File: config.mk
export PLATFORM = asap7
export DESIGN_NAME = i2c_bus_arbiter
export DESIGN_NICKNAME = d
export VERILOG_FILES = /design/src/rtl/i2c_bus_arbiter.sv
export SDC_FILE = /design/constraint.sdc
export NUM_CORES = 1
export LEC_CHECK = 0
export BUFFER_PORTS_ARGS = -buffer_cell BUFx2_ASAP7_75t_R
export CORE_MARGIN = 1
export CORE_UTILIZATION = 30
export CORNER = TC
export CTS_CLUSTER_SIZE = 16
export DETAILED_ROUTE_END_ITERATION = 8
export PLACE_DENSITY = 0.64
export SETUP_SLACK_MARGIN = 2.0
export SLEW_MARGIN = 20
export SYNTH_ARGS = -nofsm -noshare
export SYNTH_HDL_FRONTEND = slang
export SYNTH_SLANG_ARGS = --single-unit
File: constraint.sdc
# times in ps, capacitances in fF
create_clock -name clk -period 360 [get_ports clk]
set_input_delay 54 -clock clk [delete_from_list [all_inputs] [get_ports clk]]
set_output_delay 54 -clock clk [all_outputs]
set_load 0.5 [all_outputs]
File: src/rtl/i2c_bus_arbiter.sv
// i2c_bus_arbiter
//   Two-requester round-robin arbiter that sequences I2C transactions
//   (address byte, 1-4 data bytes, STOP) through an external byte engine.
//
// Ports
//   clk, reset        : clock, synchronous active-low reset
//   req[1:0]          : transaction requests, bit N = requester N
//   addr[13:0]        : {addr1, addr0}, 7-bit slave addresses
//   rw[1:0]           : per requester, 1 = read, 0 = write
//   len[3:0]          : {len1, len0}, byte count minus 1
//   wdata[63:0]       : {wdata1, wdata0}, byte 0 in bits [7:0], sent first
//   gnt[1:0]          : one-hot owner of the current transaction
//   done[1:0], err[1:0] : one-cycle completion / error pulses
//   rdata[31:0]       : read bytes, byte i in bits [8i+7:8i]
//   busy              : state is not IDLE
//   eng_go + eng_start/stop/rd/mack/tx : command strobe and fields
//   eng_done, eng_rx, eng_nack : engine completion, read byte, slave NACK
module i2c_bus_arbiter #(
  parameter int TIMEOUT = 20000
) (
  input  logic        clk,
  input  logic        reset,
  input  logic [1:0]  req,
  input  logic [13:0] addr,
  input  logic [1:0]  rw,
  input  logic [3:0]  len,
  input  logic [63:0] wdata,
  output logic [1:0]  gnt,
  output logic [1:0]  done,
  output logic [1:0]  err,
  output logic [31:0] rdata,
  output logic        busy,
  output logic        eng_go,
  output logic        eng_start,
  output logic        eng_stop,
  output logic        eng_rd,
  output logic        eng_mack,
  output logic [7:0]  eng_tx,
  input  logic        eng_done,
  input  logic [7:0]  eng_rx,
  input  logic        eng_nack
);

  localparam int CW = (TIMEOUT < 2) ? 1 : $clog2(TIMEOUT);
  localparam logic [CW-1:0] TLIM = CW'(TIMEOUT - 1);

  typedef enum logic [2:0] {IDLE, ADDR, XFER, STOP, FIN} state_t;

  state_t state, nxt;

  // latched transaction
  logic        owner, owner_n;
  logic [6:0]  a_q, a_n;
  logic        rw_q, rw_n;
  logic [1:0]  len_q, len_n;
  logic [31:0] wd_q, wd_n;

  // sequencing
  logic        last, last_n;       // requester granted most recently
  logic        waiting, waiting_n; // command issued, awaiting eng_done
  logic [1:0]  idx, idx_n;
  logic        eflag, eflag_n;
  logic [CW-1:0] cnt, cnt_n;

  // registered outputs
  logic [1:0]  gnt_n, done_n, err_n;
  logic [31:0] rdata_n;
  logic        go_n, start_n, stop_n, rd_n, mack_n;
  logic [7:0]  tx_n;

  // command issue requests from the state logic
  logic        iss_addr, iss_byte, iss_stop, to_fin;
  logic [1:0]  bi;
  logic        win, wait_ev;

  // On contention the requester not served last wins; last resets to 1
  // so requester 0 has priority out of reset.
  assign win     = (req == 2'b11) ? ~last : req[1];
  // eng_done is meaningless in the same cycle as our own eng_go
  assign wait_ev = waiting && !eng_go;
  assign busy    = (state != IDLE);

  always_comb begin
    nxt       = state;
    owner_n   = owner;
    a_n       = a_q;
    rw_n      = rw_q;
    len_n     = len_q;
    wd_n      = wd_q;
    last_n    = last;
    waiting_n = waiting;
    idx_n     = idx;
    eflag_n   = eflag;
    cnt_n     = cnt;
    gnt_n     = gnt;
    rdata_n   = rdata;
    done_n    = 2'b00;
    err_n     = 2'b00;
    go_n      = 1'b0;
    start_n   = 1'b0;
    stop_n    = 1'b0;
    rd_n      = 1'b0;
    mack_n    = 1'b0;
    tx_n      = 8'h00;
    iss_addr  = 1'b0;
    iss_byte  = 1'b0;
    iss_stop  = 1'b0;
    to_fin    = 1'b0;
    bi        = 2'd0;

    case (state)
      IDLE: begin
        if (|req) begin
          owner_n   = win;
          gnt_n     = win ? 2'b10 : 2'b01;
          a_n       = win ? addr[13:7]   : addr[6:0];
          rw_n      = win ? rw[1]        : rw[0];
          len_n     = win ? len[3:2]     : len[1:0];
          wd_n      = win ? wdata[63:32] : wdata[31:0];
          if (win ? rw[1] : rw[0]) rdata_n = 32'h0;
          idx_n     = 2'd0;
          eflag_n   = 1'b0;
          waiting_n = 1'b0;
          nxt       = ADDR;
        end
      end
      ADDR: begin
        if (!waiting) begin
          iss_addr = 1'b1;
        end else if (wait_ev && eng_done) begin
          if (eng_nack) begin
            eflag_n  = 1'b1;
            iss_stop = 1'b1;
            nxt      = STOP;
          end else begin
            idx_n    = 2'd0;
            bi       = 2'd0;
            iss_byte = 1'b1;
            nxt      = XFER;
          end
        end
      end
      XFER: begin
        if (wait_ev && eng_done) begin
          if (rw_q) rdata_n[{idx, 3'b000} +: 8] = eng_rx;
          if (idx == len_q) begin
            // STOP already rode on the last byte, so a NACK here just errors
            if (!rw_q && eng_nack) eflag_n = 1'b1;
            to_fin = 1'b1;
          end else if (!rw_q && eng_nack) begin
            eflag_n  = 1'b1;
            iss_stop = 1'b1;
            nxt      = STOP;
          end else begin
            idx_n    = idx + 2'd1;
            bi       = idx + 2'd1;
            iss_byte = 1'b1;
          end
        end
      end
      STOP: begin
        if (wait_ev && eng_done) to_fin = 1'b1;
      end
      FIN: begin
        gnt_n     = 2'b00;
        last_n    = owner;
        waiting_n = 1'b0;
        nxt       = IDLE;
      end
      default: nxt = IDLE;
    endcase

    // Timeout: abandon the transaction without a STOP
    if (wait_ev && !eng_done && state != IDLE && state != FIN) begin
      if (cnt == TLIM) begin
        eflag_n = 1'b1;
        to_fin  = 1'b1;
      end else begin
        cnt_n = cnt + CW'(1);
      end
    end

    if (iss_addr) begin
      go_n    = 1'b1;
      start_n = 1'b1;
      tx_n    = {a_q, rw_q};
    end
    if (iss_byte) begin
      go_n   = 1'b1;
      rd_n   = rw_q;
      tx_n   = rw_q ? 8'h00 : wd_q[{bi, 3'b000} +: 8];
      stop_n = (bi == len_q);
      mack_n = rw_q && (bi == len_q);
    end
    if (iss_stop) begin
      go_n   = 1'b1;
      stop_n = 1'b1;
    end
    if (go_n) begin
      waiting_n = 1'b1;
      cnt_n     = '0;
    end
    if (to_fin) begin
      nxt       = FIN;
      waiting_n = 1'b0;
      done_n    = owner ? 2'b10 : 2'b01;
      err_n     = eflag_n ? (owner ? 2'b10 : 2'b01) : 2'b00;
    end
  end

  always_ff @(posedge clk) begin
    if (!reset) begin
      state     <= IDLE;
      owner     <= 1'b0;
      a_q       <= '0;
      rw_q      <= 1'b0;
      len_q     <= '0;
      wd_q      <= '0;
      last      <= 1'b1;
      waiting   <= 1'b0;
      idx       <= '0;
      eflag     <= 1'b0;
      cnt       <= '0;
      gnt       <= '0;
      done      <= '0;
      err       <= '0;
      rdata     <= '0;
      eng_go    <= 1'b0;
      eng_start <= 1'b0;
      eng_stop  <= 1'b0;
      eng_rd    <= 1'b0;
      eng_mack  <= 1'b0;
      eng_tx    <= '0;
    end else begin
      state     <= nxt;
      owner     <= owner_n;
      a_q       <= a_n;
      rw_q      <= rw_n;
      len_q     <= len_n;
      wd_q      <= wd_n;
      last      <= last_n;
      waiting   <= waiting_n;
      idx       <= idx_n;
      eflag     <= eflag_n;
      cnt       <= cnt_n;
      gnt       <= gnt_n;
      done      <= done_n;
      err       <= err_n;
      rdata     <= rdata_n;
      eng_go    <= go_n;
      eng_start <= start_n;
      eng_stop  <= stop_n;
      eng_rd    <= rd_n;
      eng_mack  <= mack_n;
      eng_tx    <= tx_n;
    end
  end

endmodule

==> flow_summary.json <==
{
  "synth_cell_type_count": 32,
  "fmax_mhz": 3040,
  "io_pins": 150,
  "crit_arrival_ps": 396,
  "viasPerCell": 6.88,
  "dieArea_um2": 342,
  "clock_tree.root_cell": "BUFx4",
  "worst_slew_pin_slew_ps": 132,
  "synth_area_um2": 81.6,
  "hold_path.class": "input pin to register",
  "pwr-share-seq": 0.374,
  "drt-pass1-iter-count": 4,
  "mostFrequentLayoutCells": "149 x BUFx2, 117 x DFFHQNx1, 107 x INVx1, 59 x AND2x2, 44 x AO222x2",
  "cts_hold_buf": 0,
  "layout-drive-gt1-share": 0.460,
  "cts_tree": "done",
  "initial_core_util": 0.307,
  "synth_nets": 708,
  "r2r_end": "eng_tx[1]$_SDFF_PN0_",
  "skew_ps": 5.74,
  "syn_inst": 610,
  "die_h_um": 18.5,
  "grt-busiest-layer": "M2",
  "reg2reg_slack_ps": 31,
  "endpoint_kind": "register",
  "antenna_left": 0,
  "diodes": 0,
  "port_buffers": 149,
  "cellPowerDensity_nw_per_um2": 11300,
  "gr-total-overflow": 0,
  "setup_ws_ps": 30.6,
  "sw_frac_of_total": 0.245,
  "hold_slack_ps": 9.90,
  "finalInstanceArea_um2": 101,
  "m2_usage": 0.169,
  "numCtsBuffers": 17,
  "dieWidth_um": 18.5,
  "grt_use_m4": 0.0270,
  "pwr-share-comb": 0.167,
  "reg2reg_depth": 6,
  "p_leak_nw": 92.6,
  "fin_crit_sh": 0.915,
  "setup_tns_ps": 0,
  "hpwl_um": 1490,
  "required_ps": 427,
  "ys_seq_area_frac": 0.418,
  "drc": 0,
  "hold_depth": 3,
  "dp_slack_ps": 27.9,
  "power_mw": 1.15,
  "gp_congestion": 0.547,
  "place_inst": 857,
  "mostFrequentLayoutCell": "BUFx2",
  "peakVddDrop_uv": 5300,
  "wl_um": 1970,
  "status": "finished, final reports clean",
  "place_area_um2": 94.8,
  "core_um2": 266,
  "grt_use_m3": 0.118,
  "fin_cells": 888,
  "grt_usage": 0.0690,
  "fin_crit_ps": 329,
  "r2r-start": "waiting$_SDFFE_PP0P_",
  "clkPwrFrac": 0.460,
  "intPower_mw": 0.867,
  "grt_pass1_vias": 5668,
  "cap_violations": 0,
  "area_growth_pct": 24.0,
  "cts_resized": 0,
  "ys_ff_latch": 117,
  "path_max_fanout": 11,
  "grt_max_degree": 50,
  "min_to": "rdata[2]$_SDFFE_PN0P_",
  "hold_viol": 0,
  "fin_util": 0.381,
  "fillCellCount": 1284,
  "nNetsFinal": 854,
  "numClockSinks": 117,
  "final-setup-viol-count": 0,
  "synth-warning-count": 1,
  "wl_per_cell_um": 2.22,
  "relSlewSlack": 0.589,
  "clk_latency_ps": 84,
  "h-tree-depth": 4,
  "rows": 60,
  "clk_path_buf_depth": 2,
  "drt-initial-drc-count": 180,
  "grt_pass1_wl_um": 2970,
  "synth_area_per_cell_um2": 0.134,
  "grt_setup_unrepaired": "no",
  "multi_input_area_um2": 39.4,
  "switchingPower_mw": 0.281,
  "holdCritStartpoint": "eng_rx[2]",
  "critical_path_class": "register to register",
  "dr_total_vias": 6111,
  "cp-start-kind": "register",
  "clkTransAtPathRegs_ps": 16,
  "slew_violations": 0,
  "cts_setup_buffers": 0,
  "regArea_um2": 34.1
}
[routing by layer]
layer | routed length, um | up-vias
M1 | - | 2439
M2 | 863 | 3232
M3 | 838 | 360
M4 | 174 | 80
M5 | 90 | 0
M6 | 0 | 0
M7 | 0 | -
[critical path, cell delays in order, from the launching register on]
cell and delay, ps:
DFFHQNx1 66, INVx1 21, AND3x1 59, AOI21x1 48, OR3x1 56, OR4x1 45, NAND3x1 15
[area by class of cell]
cell class	count	area share
clock inverter	5	0.00446
sequential	117	0.337
multi-input combinational	340	0.390
tap	120	0.0346
timing repair buffer	173	0.129
inverter	107	0.0462
clock buffer	26	0.0589
[cell families (layout without fill, tap and decap cells)]
group | count (synthesis) | count (layout) | share of synthesized area
AND/OR/NAND/NOR | 189 | 189 | 0.215
flip-flops | 117 | 117 | 0.418
XOR/XNOR | 5 | 5 | 0.00982
AO/OA/AOI/OAI | 146 | 146 | 0.258
buffers and inverters | 153 | 311 | 0.0989
[registers in the layout (all words and copies together), names as in the netlist, 2 cells and up]
register and flops:
eng_tx 8, rdata 32, err 2, state 3, len_q 2, a_q 7, wd_q 32, idx 2
done 2, gnt 2, cnt 15
[worst max path at each step]
stage | from | to | slack [ps] | depth (start not counted)
2_1_floorplan | cnt[2]$_SDFFE_PP0P_ | cnt[14]$_SDFFE_PP0P_ | 6 | 7
3_5_place_dp | cnt[1]$_SDFFE_PP0P_ | cnt[14]$_SDFFE_PP0P_ | 28 | 6
3_3_place_gp | cnt[1]$_SDFFE_PP0P_ | cnt[14]$_SDFFE_PP0P_ | 29 | 6
4_1_cts | cnt[1]$_SDFFE_PP0P_ | cnt[10]$_SDFFE_PP0P_ | 33 | 7
6_report | waiting$_SDFFE_PP0P_ | eng_tx[1]$_SDFF_PN0_ | 31 | 6
5_1_grt | waiting$_SDFFE_PP0P_ | eng_tx[5]$_SDFF_PN0_ | 23 | 6
[power by group through the flow]
stage	sequential (mW)	clock, mW	combinational, mW
2_1_floorplan	0.437	0	0.153
3_3_place_gp	0.441	0	0.191
3_5_place_dp	0.441	0	0.191
4_1_cts	0.429	0.534	0.192
5_1_grt	0.430	0.547	0.201
6_report	0.429	0.528	0.191
[cells in the mapped netlist]
master | n | area share
OAI21x1 | 8 | 0.011
AO221x1 | 2 | 0.0036
OA31x2 | 4 | 0.011
AOI22x1 | 3 | 0.0054
AND3x2 | 1 | 0.0013
XOR2x2 | 4 | 0.0079
OA211x2 | 8 | 0.011
DFFHQNx1 | 117 | 0.42
AO21x1 | 21 | 0.023
OR5x1 | 5 | 0.0071
XNOR2x2 | 1 | 0.0020
AOI21x1 | 2 | 0.0029
NAND2x1 | 31 | 0.033
OR3x1 | 14 | 0.015
OR2x2 | 8 | 0.0086
NAND3x1 | 5 | 0.0098
BUFx2 | 43 | 0.038
NOR3x1 | 1 | 0.0020
AND4x1 | 17 | 0.021
AO222x2 | 44 | 0.094
OR4x1 | 12 | 0.015
INVx1 | 107 | 0.057
OAI22x1 | 32 | 0.057
AND3x1 | 24 | 0.026
AO32x1 | 1 | 0.0014
AND2x2 | 59 | 0.063
AOI221x1 | 1 | 0.0025
AO31x2 | 6 | 0.017
AND5x1 | 1 | 0.0014
BUFx3 | 3 | 0.0032
OA21x2 | 14 | 0.018
NOR2x1 | 11 | 0.012
No activity file was read; power rests on OpenSTA's default activity.
